This design was run with modified .lib files in place of the original ASAP7 PDK's. Gate delays, capacitances and power were changed (see the excerpt below), so these are not the results of the original ASAP7. The PDK's .lef, .gds and wire RC files are unchanged.

===== src/rtl/tile_buffer_pkg.sv =====
// tile_buffer shared types: default tile width, entry layout, FSM states.
// Imported by the tile_buffer interface and top module.
package tile_pkg;

  localparam int TILE_WIDTH_DEF = 256;

  typedef struct packed {
    logic                      last;
    logic [TILE_WIDTH_DEF-1:0] data;
  } tile_entry_t;

  typedef enum logic [1:0] {
    EMPTY,
    ACTIVE,
    FULL
  } fsm_state_t;

endpackage


===== src/rtl/tile_buffer_if.sv =====
// Read-side valid/ready stream of the tile FIFO.
// master: drives rd_data/rd_last/rd_valid, samples rd_ready.
interface tile_buffer_if
  import tile_pkg::*;
#(
  parameter int TILE_WIDTH = TILE_WIDTH_DEF
) ();

  logic [TILE_WIDTH-1:0] rd_data;
  logic                  rd_last;
  logic                  rd_valid;
  logic                  rd_ready;

  modport master (
    output rd_data,
    output rd_last,
    output rd_valid,
    input  rd_ready
  );

  modport slave (
    input  rd_data,
    input  rd_last,
    input  rd_valid,
    output rd_ready
  );

endinterface


===== src/rtl/tile_buffer.sv =====
// Tile FIFO after the DRAM loader: FWFT read, sticky overflow, tags last tile.
// Ports: clk, rst (async, low), tile_in/tile_valid/load_done, clear, rd (if), count/full/overflow.
module tile_buffer
  import tile_pkg::*;
#(
  parameter int TILE_WIDTH = TILE_WIDTH_DEF,
  parameter int DEPTH      = 8
) (
  input  logic                    clk,
  input  logic                    rst,
  input  logic [TILE_WIDTH-1:0]   tile_in,
  input  logic                    tile_valid,
  input  logic                    load_done,
  input  logic                    clear,
  tile_buffer_if.master           rd,
  output logic [$clog2(DEPTH):0]  count,
  output logic                    full,
  output logic                    overflow
);

  localparam int AW = $clog2(DEPTH);
  localparam logic [AW:0] CNT_TOP = (AW+1)'(DEPTH - 1);
  localparam logic [AW:0] CNT_ONE = (AW+1)'(1);

  logic [TILE_WIDTH:0] mem [DEPTH];
  logic [TILE_WIDTH:0] head;

  logic [AW:0] wr_ptr;
  logic [AW:0] rd_ptr;

  fsm_state_t state;
  fsm_state_t nxt;

  logic push;
  logic pop;
  logic drop;

  // clear wins over everything in its cycle, so it gates both sides
  assign pop  = rd.rd_valid & rd.rd_ready & ~clear;
  assign push = tile_valid & (~full | pop) & ~clear;
  assign drop = tile_valid & full & ~pop & ~clear;

  assign count = wr_ptr - rd_ptr;

  always_ff @(posedge clk) begin
    if (push) begin
      mem[wr_ptr[AW-1:0]] <= {tile_valid & load_done, tile_in};
    end
  end

  // gate the head so unwritten slots never leak onto the bus
  assign head        = mem[rd_ptr[AW-1:0]];
  assign rd.rd_data  = rd.rd_valid ? head[TILE_WIDTH-1:0] : '0;
  assign rd.rd_last  = rd.rd_valid & head[TILE_WIDTH];

  always_ff @(posedge clk or negedge rst) begin
    if (!rst) begin
      wr_ptr   <= '0;
      rd_ptr   <= '0;
      overflow <= 1'b0;
    end else if (clear) begin
      wr_ptr   <= '0;
      rd_ptr   <= '0;
      overflow <= 1'b0;
    end else begin
      if (push) wr_ptr <= wr_ptr + CNT_ONE;
      if (pop)  rd_ptr <= rd_ptr + CNT_ONE;
      if (drop) overflow <= 1'b1;
    end
  end

  always_ff @(posedge clk or negedge rst) begin
    if (!rst) begin
      state <= EMPTY;
    end else begin
      state <= nxt;
    end
  end

  always_comb begin
    nxt = state;
    if (clear) begin
      nxt = EMPTY;
    end else begin
      unique case (state)
        EMPTY: begin
          if (push) nxt = ACTIVE;
        end
        ACTIVE: begin
          if (push && !pop && count == CNT_TOP) begin
            nxt = FULL;
          end else if (pop && !push && count == CNT_ONE) begin
            nxt = EMPTY;
          end
        end
        FULL: begin
          if (pop && !push) nxt = ACTIVE;
        end
        default: nxt = EMPTY;
      endcase
    end
  end

  always_comb begin
    full        = 1'b0;
    rd.rd_valid = 1'b0;
    unique case (state)
      EMPTY: begin
      end
      ACTIVE: begin
        rd.rd_valid = 1'b1;
      end
      FULL: begin
        rd.rd_valid = 1'b1;
        full        = 1'b1;
      end
      default: begin
      end
    endcase
  end

endmodule


===== src/flat_wrapper.sv =====
// flat-port wrapper written by rule: the top's interface ports become plain ports
module tile_buffer_flat import tile_pkg::*;
#(
  parameter int TILE_WIDTH = TILE_WIDTH_DEF,
  parameter int DEPTH      = 8
)
  (clk, rst, tile_in, tile_valid, load_done, clear, count, full, overflow, rd_rd_data, rd_rd_last, rd_rd_valid, rd_rd_ready);
  tile_buffer_if #(.TILE_WIDTH(TILE_WIDTH)) rd_i ();
  input  logic clk;
  input  logic rst;
  input  logic [TILE_WIDTH-1:0] tile_in;
  input  logic tile_valid;
  input  logic load_done;
  input  logic clear;
  output logic [$clog2(DEPTH):0] count;
  output logic full;
  output logic overflow;
  output wire logic [$bits(rd_i.rd_data)-1:0] rd_rd_data;
  output wire logic [$bits(rd_i.rd_last)-1:0] rd_rd_last;
  output wire logic [$bits(rd_i.rd_valid)-1:0] rd_rd_valid;
  input wire logic [$bits(rd_i.rd_ready)-1:0] rd_rd_ready;
  assign rd_rd_data = rd_i.rd_data;
  assign rd_rd_last = rd_i.rd_last;
  assign rd_rd_valid = rd_i.rd_valid;
  assign rd_i.rd_ready = rd_rd_ready;
  tile_buffer #(.TILE_WIDTH(TILE_WIDTH), .DEPTH(DEPTH)) u_core (.clk(clk), .rst(rst), .tile_in(tile_in), .tile_valid(tile_valid), .load_done(load_done), .clear(clear), .rd(rd_i), .count(count), .full(full), .overflow(overflow));
endmodule

===== config.mk =====
export PLATFORM = asap7
export DESIGN_NAME = tile_buffer_flat
export DESIGN_NICKNAME = d
export VERILOG_FILES = /design/src/rtl/tile_buffer_pkg.sv /design/src/rtl/tile_buffer_if.sv /design/src/rtl/tile_buffer.sv /design/src/flat_wrapper.sv
export SDC_FILE = /design/constraint.sdc
export NUM_CORES = 2
export LEC_CHECK = 0
export ABC_AREA = 1
export BC_NLDM_LIB_FILES = /design/modified/asap7sc7p5t_AO_RVT_FF_nldm_211120.lib /design/modified/asap7sc7p5t_INVBUF_RVT_FF_nldm_220122.lib /design/modified/asap7sc7p5t_OA_RVT_FF_nldm_211120.lib /design/modified/asap7sc7p5t_SIMPLE_RVT_FF_nldm_211120.lib /design/modified/asap7sc7p5t_SEQ_RVT_FF_nldm_220123.lib
export BUFFER_PORTS_ARGS = -buffer_cell BUFx2_ASAP7_75t_R
export CORE_MARGIN = 1
export CORE_UTILIZATION = 40
export CORNER = BC
export CTS_BUF_LIST = BUFx4_ASAP7_75t_R BUFx8_ASAP7_75t_R
export CTS_CLUSTER_DIAMETER = 20
export DETAILED_ROUTE_END_ITERATION = 12
export SLEW_MARGIN = 20
export SYNTH_ARGS = -nofsm -noshare
export SYNTH_HDL_FRONTEND = slang
export SYNTH_SLANG_ARGS = --single-unit

===== constraint.sdc =====
# times in ps, capacitances in fF
create_clock -name clk -period 580 [get_ports clk]
set_input_delay 87 -clock clk [delete_from_list [all_inputs] [get_ports clk]]
set_output_delay 87 -clock clk [all_outputs]
set_load 2 [all_outputs]

===== asap7_excerpts/config.mk =====
# Some lines of asap7/config.mk
# A value set with ?= is a default, which the design's own settings replace.
export DONT_USE_CELLS          = *x1p*_ASAP7* *xp*_ASAP7*
export DONT_USE_CELLS          += SDF* ICG*
export MIN_ROUTING_LAYER       ?= M2
export MIN_CLK_ROUTING_LAYER   ?= M4
export MAX_ROUTING_LAYER       ?= M7

===== asap7_excerpts/tech.lef =====
# Some lines of asap7/lef/asap7_tech_1x_201209.lef
LAYER M2
  TYPE ROUTING ;
  DIRECTION HORIZONTAL ;
  WIDTH 0.018 ;
  PITCH 0.045 0.036 ;
END M2
LAYER M3
  TYPE ROUTING ;
  DIRECTION VERTICAL ;
  PITCH 0.036 ;
  WIDTH 0.018 ;
END M3
LAYER M4
  TYPE ROUTING ;
  DIRECTION HORIZONTAL ;
  PITCH 0.048 ;
  WIDTH 0.024 ;
END M4
LAYER M5
  TYPE ROUTING ;
  DIRECTION VERTICAL ;
  PITCH 0.048 ;
  WIDTH 0.024 ;
END M5
LAYER M6
  TYPE ROUTING ;
  DIRECTION HORIZONTAL ;
  PITCH 0.064 ;
  WIDTH 0.032 ;
END M6
LAYER M7
  TYPE ROUTING ;
  DIRECTION VERTICAL ;
  PITCH 0.064 ;
  WIDTH 0.032 ;
  TYPE ROUTING ;
  DIRECTION VERTICAL ;
END M7
# Some lines of asap7/lef/asap7sc7p5t_28_R_1x_220121a.lef
SITE asap7sc7p5t
  CLASS CORE ;
  SIZE 0.054 BY 0.270 ;
END asap7sc7p5t

===== asap7_excerpts/setRC.tcl =====
# Some lines of asap7/setRC.tcl
# kohm/um and fF/um, for estimates until the routed wires are extracted.
set_layer_rc -layer M2 -resistance 4.62311E-02 -capacitance 1.84542E-01
set_layer_rc -layer M3 -resistance 3.63251E-02 -capacitance 1.53955E-01
set_layer_rc -layer M4 -resistance 2.03083E-02 -capacitance 1.89434E-01
set_layer_rc -layer M5 -resistance 1.93005E-02 -capacitance 1.71593E-01
set_layer_rc -layer M6 -resistance 1.18619E-02 -capacitance 1.76146E-01
set_layer_rc -layer M7 -resistance 1.25311E-02 -capacitance 1.47030E-01
set_wire_rc -signal -resistance 3.23151E-02 -capacitance 1.73323E-01
set_wire_rc -clock -resistance 5.13971E-02 -capacitance 1.44549E-01

===== asap7_excerpts/modified/cells.lib =====
/* Modified .lib (not the original ASAP7 values) */
/* Excerpt of the modified library that the flow read. It holds, for a selection of cell families,
   the type with the most instances after synthesis. Some cells of the worst setup path after layout
   are included. Some of that path's arcs have their delay table, with only the index points near
   the path's slews and loads. Of an arc's conditions, only those that set its delay on the path are
   kept. Further tables are examples, with their first few index points only. All files have the
   units and conditions of the first. Everything else is left out. */
/* /design/modified/asap7sc7p5t_AO_RVT_FF_nldm_211120.lib (modified) */
library (asap7sc7p5t_AO_RVT_FF_nldm_211120) {
  delay_model : table_lookup;
  capacitive_load_unit (1,ff);
  leakage_power_unit : "1pW";
  time_unit : "1ps";
  voltage_unit : "1V";
  input_threshold_pct_fall : 50;
  input_threshold_pct_rise : 50;
  nom_voltage : 0.77;
  output_threshold_pct_fall : 50;
  output_threshold_pct_rise : 50;
  slew_lower_threshold_pct_fall : 10;
  slew_lower_threshold_pct_rise : 10;
  slew_upper_threshold_pct_fall : 90;
  slew_upper_threshold_pct_rise : 90;
  lu_table_template (delay_template_7x7_x1) {
    variable_1 : input_net_transition;
    variable_2 : total_output_net_capacitance;
  }
  power_lut_template (power_template_7x7_x1) {
    variable_1 : input_transition_time;
    variable_2 : total_output_net_capacitance;
  }
  cell (AO21x1_ASAP7_75t_R) {
    area : 0.08748;
    leakage_power () {
      value : 59.0509;
    }
    pin (Y) {
      direction : output;
      function : "(A1 * A2) + (B)";
      timing () {
        related_pin : "A1";
        timing_sense : positive_unate;
        timing_type : combinational;
        cell_rise (delay_template_7x7_x1) {
          index_1 ("5, 10, 20");
          index_2 ("0.72, 1.44, 2.88");
          values ( \
            "10.8288, 12.8265, 16.4047", \
            "11.5999, 13.6008, 17.1743", \
            "12.8765, 14.9141, 18.5255" \
          );
        }
      }
      internal_power () {
        related_pin : "B";
        when : "(!A1 * !A2)";
        rise_power (power_template_7x7_x1) {
          index_1 ("5, 10, 20");
          index_2 ("0.72, 1.44");
          values ( \
            "0.132037, 0.138248", \
            "0.125697, 0.130808", \
            "0.121985, 0.126618" \
          );
        }
      }
    }
    pin (A1) {
      direction : input;
      capacitance : 0.78121;
      rise_capacitance : 0.78121;
      fall_capacitance : 0.770612;
    }
    pin (A2) {
      direction : input;
      capacitance : 0.799058;
      rise_capacitance : 0.799058;
      fall_capacitance : 0.798841;
    }
    pin (B) {
      direction : input;
      capacitance : 0.799423;
      rise_capacitance : 0.789791;
      fall_capacitance : 0.799423;
    }
  }
}
/* /design/modified/asap7sc7p5t_INVBUF_RVT_FF_nldm_220122.lib (modified) */
library (asap7sc7p5t_INVBUF_RVT_FF_nldm_211120) {
  lu_table_template (delay_template_7x7_x1) {
    variable_1 : input_net_transition;
    variable_2 : total_output_net_capacitance;
  }
  cell (BUFx16f_ASAP7_75t_R) {
    area : 0.32076;
    pin (Y) {
      direction : output;
      function : "A";
      timing () {
        related_pin : "A";
        timing_sense : positive_unate;
        timing_type : combinational;
        cell_fall (delay_template_7x7_x1) {
          index_1 ("40, 80, 160");
          index_2 ("23.04, 46.08");
          values ( \
            "30.6963, 35.6527", \
            "38.7324, 43.8504", \
            "49.8978, 55.323" \
          );
        }
      }
    }
    pin (A) {
      direction : input;
      capacitance : 2.3897;
      rise_capacitance : 2.38936;
      fall_capacitance : 2.3897;
    }
  }
  cell (BUFx2_ASAP7_75t_R) {
    area : 0.0729;
    leakage_power () {
      value : 58.2757;
    }
    pin (Y) {
      direction : output;
      function : "A";
    }
    pin (A) {
      direction : input;
      capacitance : 0.530879;
      rise_capacitance : 0.530879;
      fall_capacitance : 0.53057;
    }
  }
  cell (INVx1_ASAP7_75t_R) {
    area : 0.04374;
    leakage_power () {
      value : 18.2651;
    }
    pin (Y) {
      direction : output;
      function : "!A";
    }
    pin (A) {
      direction : input;
      capacitance : 0.74525;
      rise_capacitance : 0.745209;
      fall_capacitance : 0.74525;
    }
  }
  cell (INVx3_ASAP7_75t_R) {
    area : 0.0729;
    pin (Y) {
      direction : output;
      function : "!A";
      timing () {
        related_pin : "A";
        timing_sense : negative_unate;
        timing_type : combinational;
        cell_fall (delay_template_7x7_x1) {
          index_1 ("40, 80");
          index_2 ("23.04, 46.08, 92.16");
          values ( \
            "24.1356, 37.3117, 64.2008", \
            "31.4389, 47.1194, 73.8898" \
          );
        }
      }
    }
    pin (A) {
      direction : input;
      capacitance : 2.1358;
      rise_capacitance : 2.13495;
      fall_capacitance : 2.1358;
    }
  }
}
/* /design/modified/asap7sc7p5t_OA_RVT_FF_nldm_211120.lib (modified) */
library (asap7sc7p5t_OA_RVT_FF_nldm_211120) {
  lu_table_template (delay_template_7x7_x1) {
    variable_1 : input_net_transition;
    variable_2 : total_output_net_capacitance;
  }
  power_lut_template (power_template_7x7_x1) {
    variable_1 : input_transition_time;
    variable_2 : total_output_net_capacitance;
  }
  cell (OA211x2_ASAP7_75t_R) {
    area : 0.11664;
    pin (Y) {
      direction : output;
      function : "(A1 * B * C) + (A2 * B * C)";
      timing () {
        related_pin : "C";
        timing_sense : positive_unate;
        timing_type : combinational;
        when : "(A1 * A2 * B)";
        cell_fall (delay_template_7x7_x1) {
          index_1 ("5, 10");
          index_2 ("1.44, 2.88, 5.76");
          values ( \
            "17.1005, 18.9303, 21.8374", \
            "18.0625, 19.9006, 22.8158" \
          );
        }
      }
    }
    pin (A1) {
      direction : input;
      capacitance : 0.638576;
      rise_capacitance : 0.633234;
      fall_capacitance : 0.638576;
    }
    pin (A2) {
      direction : input;
      capacitance : 0.673094;
      rise_capacitance : 0.672679;
      fall_capacitance : 0.673094;
    }
    pin (B) {
      direction : input;
      capacitance : 0.51568;
      rise_capacitance : 0.51568;
      fall_capacitance : 0.507743;
    }
    pin (C) {
      direction : input;
      capacitance : 0.527768;
      rise_capacitance : 0.527768;
      fall_capacitance : 0.518188;
    }
  }
  cell (OA21x2_ASAP7_75t_R) {
    area : 0.10206;
    leakage_power () {
      value : 87.6108;
    }
    pin (Y) {
      direction : output;
      function : "(A1 * B) + (A2 * B)";
      internal_power () {
        related_pin : "B";
        when : "(!A1 * A2)";
        rise_power (power_template_7x7_x1) {
          index_1 ("5, 10, 20");
          index_2 ("1.44, 2.88, 5.76");
          values ( \
            "0.238788, 0.249839, 0.262153", \
            "0.232299, 0.242617, 0.255585", \
            "0.227069, 0.234452, 0.239" \
          );
        }
      }
    }
    pin (A1) {
      direction : input;
      capacitance : 0.729661;
      rise_capacitance : 0.719942;
      fall_capacitance : 0.729661;
    }
    pin (A2) {
      direction : input;
      capacitance : 0.765218;
      rise_capacitance : 0.765218;
      fall_capacitance : 0.765137;
    }
    pin (B) {
      direction : input;
      capacitance : 0.750859;
      rise_capacitance : 0.750859;
      fall_capacitance : 0.742517;
    }
  }
}
/* /design/modified/asap7sc7p5t_SIMPLE_RVT_FF_nldm_211120.lib (modified) */
library (asap7sc7p5t_SIMPLE_RVT_FF_nldm_250407) {
  lu_table_template (delay_template_7x7) {
    variable_1 : input_net_transition;
    variable_2 : total_output_net_capacitance;
  }
  cell (AND3x1_ASAP7_75t_R) {
    area : 0.08748;
    cell_leakage_power : 33.5308;
    leakage_power () {
      value : 33.5308;
    }
    pin (Y) {
      direction : output;
      function : "(A * B * C)";
      timing () {
        related_pin : "A";
        timing_sense : positive_unate;
        timing_type : combinational;
        cell_rise (delay_template_7x7) {
          index_1 ("5, 10, 20");
          index_2 ("0.72, 1.44");
          values ( \
            "18.2792, 21.2501", \
            "19.7365, 22.6908", \
            "22.6251, 25.5949" \
          );
        }
      }
    }
    pin (A) {
      direction : input;
      capacitance : 0.620656;
      rise_capacitance : 0.619801;
      fall_capacitance : 0.620656;
    }
    pin (B) {
      direction : input;
      capacitance : 0.581825;
      rise_capacitance : 0.581825;
      fall_capacitance : 0.571212;
    }
    pin (C) {
      direction : input;
      capacitance : 0.613146;
      rise_capacitance : 0.613146;
      fall_capacitance : 0.601804;
    }
  }
  cell (FAx1_ASAP7_75t_R) {
    area : 0.20412;
    cell_leakage_power : 87.258;
    leakage_power () {
      value : 87.258;
    }
    pin (CON) {
      direction : output;
      function : "(!A * !B) + (!A * !CI) + (!B * !CI)";
      timing () {
        related_pin : "A";
        timing_sense : negative_unate;
        timing_type : combinational;
        cell_rise (delay_template_7x7) {
          index_1 ("5, 10");
          index_2 ("0.72, 1.44, 2.88");
          values ( \
            "11.0964, 14.0825, 19.9891", \
            "12.1663, 15.1625, 21.0866" \
          );
        }
      }
    }
    pin (SN) {
      direction : output;
      function : "(A * B * !CI) + (A * !B * CI) + (!A * B * CI) + (!A * !B * !CI)";
    }
    pin (A) {
      direction : input;
      capacitance : 1.85938;
      rise_capacitance : 1.85938;
      fall_capacitance : 1.85767;
    }
    pin (B) {
      direction : input;
      capacitance : 2.0402;
      rise_capacitance : 2.03723;
      fall_capacitance : 2.0402;
    }
    pin (CI) {
      direction : input;
      capacitance : 1.50267;
      rise_capacitance : 1.50063;
      fall_capacitance : 1.50267;
    }
  }
  cell (NAND2x1_ASAP7_75t_R) {
    area : 0.08748;
    cell_leakage_power : 46.0044;
    leakage_power () {
      value : 46.0044;
    }
    pin (Y) {
      direction : output;
      function : "(!A) + (!B)";
      timing () {
        related_pin : "A";
        timing_sense : negative_unate;
        timing_type : combinational;
        cell_rise (delay_template_7x7) {
          index_1 ("5, 10, 20");
          index_2 ("0.72, 1.44");
          values ( \
            "5.81621, 7.3179", \
            "7.04549, 8.55615", \
            "9.22072, 11.0182" \
          );
        }
      }
    }
    pin (A) {
      direction : input;
      capacitance : 1.14372;
      rise_capacitance : 1.14372;
      fall_capacitance : 1.10803;
    }
    pin (B) {
      direction : input;
      capacitance : 1.14538;
      rise_capacitance : 1.14368;
      fall_capacitance : 1.14538;
    }
  }
  cell (NOR2x1_ASAP7_75t_R) {
    area : 0.08748;
    cell_leakage_power : 34.4047;
    leakage_power () {
      value : 34.4047;
    }
    pin (Y) {
      direction : output;
      function : "(!A * !B)";
      timing () {
        related_pin : "B";
        timing_sense : negative_unate;
        timing_type : combinational;
        cell_rise (delay_template_7x7) {
          index_1 ("5, 10");
          index_2 ("0.72, 1.44, 2.88, 5.76");
          values ( \
            "5.97304, 7.93538, 11.7201, 19.1487", \
            "7.35075, 9.4301, 13.2457, 20.7021" \
          );
        }
      }
    }
    pin (A) {
      direction : input;
      capacitance : 0.969602;
      rise_capacitance : 0.936948;
      fall_capacitance : 0.969602;
    }
    pin (B) {
      direction : input;
      capacitance : 0.982729;
      rise_capacitance : 0.982729;
      fall_capacitance : 0.980985;
    }
  }
  cell (OR2x2_ASAP7_75t_R) {
    area : 0.08748;
    cell_leakage_power : 40.5836;
    leakage_power () {
      value : 40.5836;
    }
    pin (Y) {
      direction : output;
      function : "(A) + (B)";
      timing () {
        related_pin : "A";
        timing_sense : positive_unate;
        timing_type : combinational;
        cell_rise (delay_template_7x7) {
          index_1 ("5, 10");
          index_2 ("1.44, 2.88, 5.76");
          values ( \
            "11.5698, 13.4776, 16.8408", \
            "12.834, 14.7368, 18.1063" \
          );
        }
      }
    }
    pin (A) {
      direction : input;
      capacitance : 0.717649;
      rise_capacitance : 0.701889;
      fall_capacitance : 0.717649;
    }
    pin (B) {
      direction : input;
      capacitance : 0.715053;
      rise_capacitance : 0.715053;
      fall_capacitance : 0.714339;
    }
  }
  cell (TIEHIx1_ASAP7_75t_R) {
    area : 0.04374;
    cell_leakage_power : 0.441071;
    leakage_power () {
      value : 0.441071;
    }
    pin (H) {
      direction : output;
      function : "1";
    }
  }
  cell (XOR2x2_ASAP7_75t_R) {
    area : 0.16038;
    cell_leakage_power : 118.29;
    leakage_power () {
      value : 118.29;
    }
    pin (Y) {
      direction : output;
      function : "(A * !B) + (!A * B)";
      timing () {
        related_pin : "A";
        timing_sense : non_unate;
        timing_type : combinational;
        cell_rise (delay_template_7x7) {
          index_1 ("5, 10");
          index_2 ("1.44, 2.88, 5.76");
          values ( \
            "17.3685, 19.3123, 22.6213", \
            "18.4717, 20.4187, 23.727" \
          );
        }
      }
    }
    pin (A) {
      direction : input;
      capacitance : 1.16512;
      rise_capacitance : 1.0749;
      fall_capacitance : 1.16512;
    }
    pin (B) {
      direction : input;
      capacitance : 1.26564;
      rise_capacitance : 1.26564;
      fall_capacitance : 1.25798;
    }
  }
}
/* /design/modified/asap7sc7p5t_SEQ_RVT_FF_nldm_220123.lib (modified) */
library (asap7sc7p5t_SEQ_RVT_FF_nldm_220123) {
  lu_table_template (delay_template_7x7) {
    variable_1 : input_net_transition;
    variable_2 : total_output_net_capacitance;
  }
  power_lut_template (passive_power_template_7x1) {
    variable_1 : input_transition_time;
  }
  cell (DFFASRHQNx1_ASAP7_75t_R) {
    area : 0.37908;
    pin (QN) {
      direction : output;
      function : "IQN";
      timing () {
        related_pin : "CLK";
        timing_sense : non_unate;
        timing_type : rising_edge;
        cell_rise (delay_template_7x7) {
          index_1 ("5, 10, 20, 40");
          index_2 ("5.76, 11.52, 23.04");
          values ( \
            "35.2695, 45.6412, 65.0349", \
            "36.2309, 46.6259, 65.978", \
            "37.9387, 48.3298, 67.6822", \
            "40.4131, 50.7999, 70.1644" \
          );
        }
      }
    }
    pin (CLK) {
      direction : input;
      capacitance : 0.573593;
      rise_capacitance : 0.573593;
      fall_capacitance : 0.573372;
    }
    pin (D) {
      direction : input;
      capacitance : 0.710709;
      rise_capacitance : 0.710709;
      fall_capacitance : 0.707383;
    }
    pin (RESETN) {
      direction : input;
      capacitance : 0.915316;
      rise_capacitance : 0.915316;
      fall_capacitance : 0.912345;
    }
    pin (SETN) {
      direction : input;
      capacitance : 1.32748;
      rise_capacitance : 1.32481;
      fall_capacitance : 1.32748;
    }
    ff (IQN,IQNN) {
      clear : "!SETN";
      clocked_on : "CLK";
      next_state : "!D";
      preset : "!RESETN";
    }
  }
  cell (DFFHQNx1_ASAP7_75t_R) {
    area : 0.2916;
    leakage_power () {
      value : 73.842;
    }
    pin (QN) {
      direction : output;
      function : "IQN";
    }
    pin (CLK) {
      direction : input;
      capacitance : 0.595091;
      rise_capacitance : 0.589892;
      fall_capacitance : 0.595091;
      internal_power () {
        when : "(!D * !QN)";
        fall_power (passive_power_template_7x1) {
          index_1 ("5, 10, 20");
          values ( \
            "0.656944, 0.651641, 0.646922" \
          );
        }
      }
    }
    pin (D) {
      direction : input;
      capacitance : 0.708339;
      rise_capacitance : 0.708339;
      fall_capacitance : 0.705952;
    }
    ff (IQN,IQNN) {
      clocked_on : "CLK";
      next_state : "!D";
    }
  }
}

# results with the modified .lib
### Use of the excerpt's cells after synthesis

Instances and area:

| cell | number | total area (µm²) |
|---|---|---|
| DFFHQNx1 | 2056 | 599.530 |
| OA21x2 | 1800 | 183.708 |
| AO21x1 | 1550 | 135.594 |
| NAND2x1 | 1220 | 106.726 |
| INVx1 | 1052 | 46.014 |
| BUFx2 | 587 | 42.792 |
| NOR2x1 | 526 | 46.014 |
| OA211x2 | 259 | 30.210 |
| DFFASRHQNx1 | 11 | 4.170 |
| XOR2x2 | 7 | 1.123 |
| AND3x1 | 3 | 0.262 |
| OR2x2 | 3 | 0.262 |
| FAx1 | 1 | 0.204 |
| TIEHIx1 | 1 | 0.044 |
| types not in the excerpt (15) | 1641 | 216.717 |
| total | 10717 | 1413.371 |

### Slew, load and delay along the final worst setup path

Extracted parasitics: loads include the wires, and delays are computed at the effective capacitance, not at the whole load.

| start of the path | value |
|---|---|
| path type | register -> output |
| launch clock arrival | 106.5 ps |

Arcs:

| cell | timing arc | transitions | wire delay to the input (ps) | input slew (ps) | output load (fF) | arc delay (ps) | output arrival (ps) |
|---|---|---|---|---|---|---|---|
| DFFASRHQNx1 | CLK -> QN | rise -> rise | 0.0 | 11.4 | 14.66 | 50.5 | 156.9 |
| INVx3 | A -> Y | rise -> fall | 4.3 | 64.4 | 38.13 | 29.6 | 190.9 |
| BUFx16f | A -> Y | fall -> fall | 15.9 | 80.7 | 38.79 | 34.8 | 241.6 |
| BUFx6f | A -> Y | fall -> fall | 45.4 | 144.2 | 38.24 | 44.5 | 331.5 |
| OA21x2 | B -> Y | fall -> fall | 35.0 | 115.8 | 0.59 | 19.2 | 385.7 |
| OA211x2 | C -> Y | fall -> fall | 0.0 | 6.2 | 1.06 | 16.8 | 402.6 |
| NOR2x1 | B -> Y | fall -> rise | 0.1 | 6.8 | 2.19 | 10.2 | 412.9 |
| BUFx2 | A -> Y | rise -> rise | 0.7 | 16.7 | 2.25 | 19.0 | 432.6 |

| end of the path | value |
|---|---|
| arrival | 432.8 ps |
| required time | 493.0 ps |
| setup slack | 60.2 ps |

# results with the modified .lib
==> results.txt <==
----------------------------------------------------
[Synthesis]
  Most instantiated library cell after synthesis ... DFFHQNx1_ASAP7_75t_R
  Distinct cells, synth ... 29
  Combinational family with the most area after synthesis ... compound AO/OA/AOI/OAI gates
  Mapped Area ... approximately 1400 um2
  Top area cells in the synthesized netlist ... DFFHQNx1_ASAP7_75t_R (42%), OA21x2_ASAP7_75t_R (13%), AO21x1_ASAP7_75t_R (9.6%), NAND2x1_ASAP7_75t_R (7.6%), OAI21x1_ASAP7_75t_R (6.4%)
  Cell type with the largest total area after synthesis ... DFFHQNx1_ASAP7_75t_R
  Register bit total from synthesis ... 2067
  Fraction of registers with async set or reset after synthesis ... 0.5322%
  Adder and majority cell fraction of the synthesized area ... less than 1%
  Syn Area/Cell ... 0.1319 um2
  Area fraction in compound gates after synthesis ... between 30 and 40%
  Fraction of the yosys area taken by sequential cells ... 42.71%
  Most instantiated cells after synthesis ... DFFHQNx1_ASAP7_75t_R (2056), OA21x2_ASAP7_75t_R (1800), AO21x1_ASAP7_75t_R (1550)
  XOR/XNOR Fraction of Synth Area ... less than 1%
  Count of synthesis-stage warnings from yosys ... 1
  Portion of synthesized cell area occupied by the leading cell type ... 42.42%
  Post-Syn Instances ... 10720
  Area fraction in and, or, nand and nor cells after synthesis ... 17.17%
  Predominant post-synthesis flop cell ... DFFHQNx1_ASAP7_75t_R

[Cells and area]
  Layout cell share with drive strength beyond 1 ... 39.07%
  Antenna Diode Count ... 0
  Area grow syn2layout ... 9.138%
  Summed area of non-filler cells in the final layout ... 1543 um2
  Total Nets Final ... 11910
  Number of filler instances in the final layout ... 16870

[Die]
  Number of core rows ... 219
  Initial Utilization ... 40.24%
  Number of top-level design ports ... between 500 and 600
  Die X-Extent ... 61.44 um
  Standard cell core area ... 3512 um2
  Die area ... 3775 um2
  Die outline height ... 61.44 um

[Global route]
  Global route total overflow ... 0
  GRT Overall Usage ... 10.79%
  Vias in the first global route ... 89970
  Global-route wire length before repair ... 51880 um
  Maximum number of pins on one net before global-route repair ... 94

[Timing]
  Pin slew with the least headroom to its limit ... between 200 and 250 ps
  Final period util ... 89.62%
  Max-Slew Margin vs Limit ... 22.54%
  Final Hold Slack ... 21.53 ps
  Hold Violations, Final ... 0
  Pins over their slew limit ... 0
  Max Fclk ... 1924 MHz
  Worst Slack Setup Final ... 60.22 ps
  Clk_skew ... 6.426 ps
  Shortest clock period the worst path allows after layout ... 519.8 ps
  Setup repair after global routing missed its margin ... no
  Post-route setup TNS ... 0 ps
  Setup-violating endpoint count in the final report ... 0

[Setup path]
  Cell with the largest stage delay on the worst path ... DFFASRHQNx1_ASAP7_75t_R
  Worst setup path startpoint ... u_core.rd_ptr[2]
  Reg-to-reg endpoint ... u_core.mem[4][98]
  Setup slack, reg-to-reg ... between 200 and 300 ps
  Worst-path maximum fanout ... 34
  Cell breakdown of the critical path ... INVx3 -> BUFx16f -> BUFx6f -> OA21x2 -> OA211x2 -> NOR2x1 -> BUFx2
  Delay of the slowest cell on the worst path ... 50 ps
  Count of cells along the worst register-to-register path ... 8
  Kind of start point of the critical path ... flip-flop
  Bufs and invs on worst path ... 4
  Endpoint class of the critical path ... output port
  CP Data Arrival Time ... roughly 430 ps
  Gate family responsible for the most delay along the worst path ... buffers and inverters
  Required time of the worst setup path ... a little under 500 ps
  Timing endpoint of the critical path ... rd_rd_data[58]
  Critical path depth in cells ... 7
  Origin of the critical flop-to-flop path ... u_core.state[1]
  Type of the setup path with the least slack ... reg2out

[Detailed routing]
  Number of remaining DRC errors ... 0
  Detailed-route wire length ... approximately 35000 um
  1st-pass router iterations ... 5
  Per-cell routed wire length ... 2.791 um
  M3 wirelength from detailed routing ... approximately 18000 um
  Length of routed wiring on M2 ... about 13000 um
  Antenna viol nets, final ... 0
  Via density per instance ... roughly 7.8
  Via Count ... about 100000
  Wire length on M4 ... 3014 um
  Detailed Route Iter0 Violations ... 1319

[Power]
  Leakage component of the power ... between 600 and 700 nW
  Post-layout total power ... 17.48 mW
  Peak supply drop ... approximately 4900 uV
  Cell Pwr Density ... 11330 nW/um2

[Placement]
  IO buf count ... 525
  Placed cell areas ... 1425 um2
  Detailed placement HPWL ... 21880 um
  Setup slack at placement ... 188.0 ps
  Final weighted congestion in routability-driven placement ... 0.5585

[CTS]
  Clock tree root buffer cell ... BUFx8_ASAP7_75t_R
  Clk sinks ... 2067
  CTS buffer count ... around 290
  Number of H-tree levels ... 5
  Post-CTS Repair Setup Buffers ... 0
  Skew-Pair Late Insertion Delay ... 109 ps
  CTS tree ... built
  Buffers from clock root to sink, at most ... 4
  Clock slew at reported path FFs ... 13 ps

[Worst hold path]
  Classification of the worst-slack hold path ... in2reg

[Status]
  Result of the run ... finished clean

[Job]
  Max Cap Viol ... 0

----------------------------------------------------
metrics by stage:
step	cells	utilization (%)
CTS	12490	43.87
floorplan	10730	-
global route	12500	43.92
global placement	11370	40.55
detailed placement	11370	40.56
finish	12500	43.92
area by class of cell:
cell class | count | area, um2 | share of cell area (%)
tie cells | 11 | 0.4811 | 0.03119
well taps | 659 | 19.22 | 1.246
multi-input cells | 6766 | 685.5 | 44.44
repair buffers | 1461 | 117.9 | 7.644
clock inverters | 66 | 5.774 | 0.3743
flip-flops and latches | 2067 | 603.7 | 39.14
inverters | 1055 | 46.42 | 3.010
clock buffers | 412 | 63.55 | 4.120
registers in the layout, indices dropped and copies added (netlist names):
register / flops
u_core.wr_ptr: 4
u_core.overflow: 1
u_core.state: 2
u_core.mem: 2056
u_core.rd_ptr: 4
worst min-delay path, cell delays in order:
cell,delay (ps)
BUFx2_ASAP7_75t_R,13
BUFx2_ASAP7_75t_R,21
OA21x2_ASAP7_75t_R,12
power by group:
part / internal [mW] / switching [mW] / leakage [nW]
Clock: 2.69 / 2.22 / 37.8
Sequential: 6.16 / 0.620 / 145
Combinational: 2.88 / 2.91 / 484
metal layers:
metal,share of wire [%],GRT usage (%)
M4,8.6,2.241
M6,0.0057,0
M5,2.5,1.854
M3,50,23.17
M2,39,25.00
M7,0,0
cell families (layout without fill, tap and decap cells):
kind of cell             count (synthesis)  in the layout
AO/OA/AOI/OAI                         4390           4390
XOR/XNOR                                 9              9
adder cells (fa/ha/maj)                  1              1
buffers and inverters                 1883           2994
flip-flops                            2067           2067
other                                    1             11
AND/OR/NAND/NOR                       2366           2366
worst min path at each step:
stage	start	to	cells past startpoint
finish	tile_in[5]	u_core.mem[6][5]	3
detailed placement	u_core.overflow	u_core.overflow	1
floorplan	u_core.overflow	u_core.overflow	1
global placement	u_core.overflow	u_core.overflow	1
CTS	tile_in[5]	u_core.mem[6][5]	3
global route	tile_in[5]	u_core.mem[0][5]	3
what timing repair did:
action | CTS | global route
endpoints found under the hold margin | 2072 | 0
setup endpoints to repair | 0 | 0
hold buffers | 646 | 0
gates resized for setup | 0 | 0
layout by cell type, fill, tap and decap left out, types with 4 or more instances in the layout:
master,count
INVx1_ASAP7_75t_R,1048
XOR2x2_ASAP7_75t_R,7
OA21x2_ASAP7_75t_R,1800
CKINVDCx5p33_ASAP7_75t_R,4
INVx4_ASAP7_75t_R,10
BUFx8_ASAP7_75t_R,295
BUFx16f_ASAP7_75t_R,6
INVx2_ASAP7_75t_R,43
OAI21x1_ASAP7_75t_R,775
INVx5_ASAP7_75t_R,7
DFFASRHQNx1_ASAP7_75t_R,11
OA211x2_ASAP7_75t_R,259
TIEHIx1_ASAP7_75t_R,11
BUFx2_ASAP7_75t_R,1171
NAND2x1_ASAP7_75t_R,1220
BUFx3_ASAP7_75t_R,185
BUFx6f_ASAP7_75t_R,99
AO21x1_ASAP7_75t_R,1550
NAND2x2_ASAP7_75t_R,606
BUFx4_ASAP7_75t_R,117
DFFHQNx1_ASAP7_75t_R,2056
INVx3_ASAP7_75t_R,7
NAND3x1_ASAP7_75t_R,4
NOR2x1_ASAP7_75t_R,526
(Power assumes the default switching activity.)
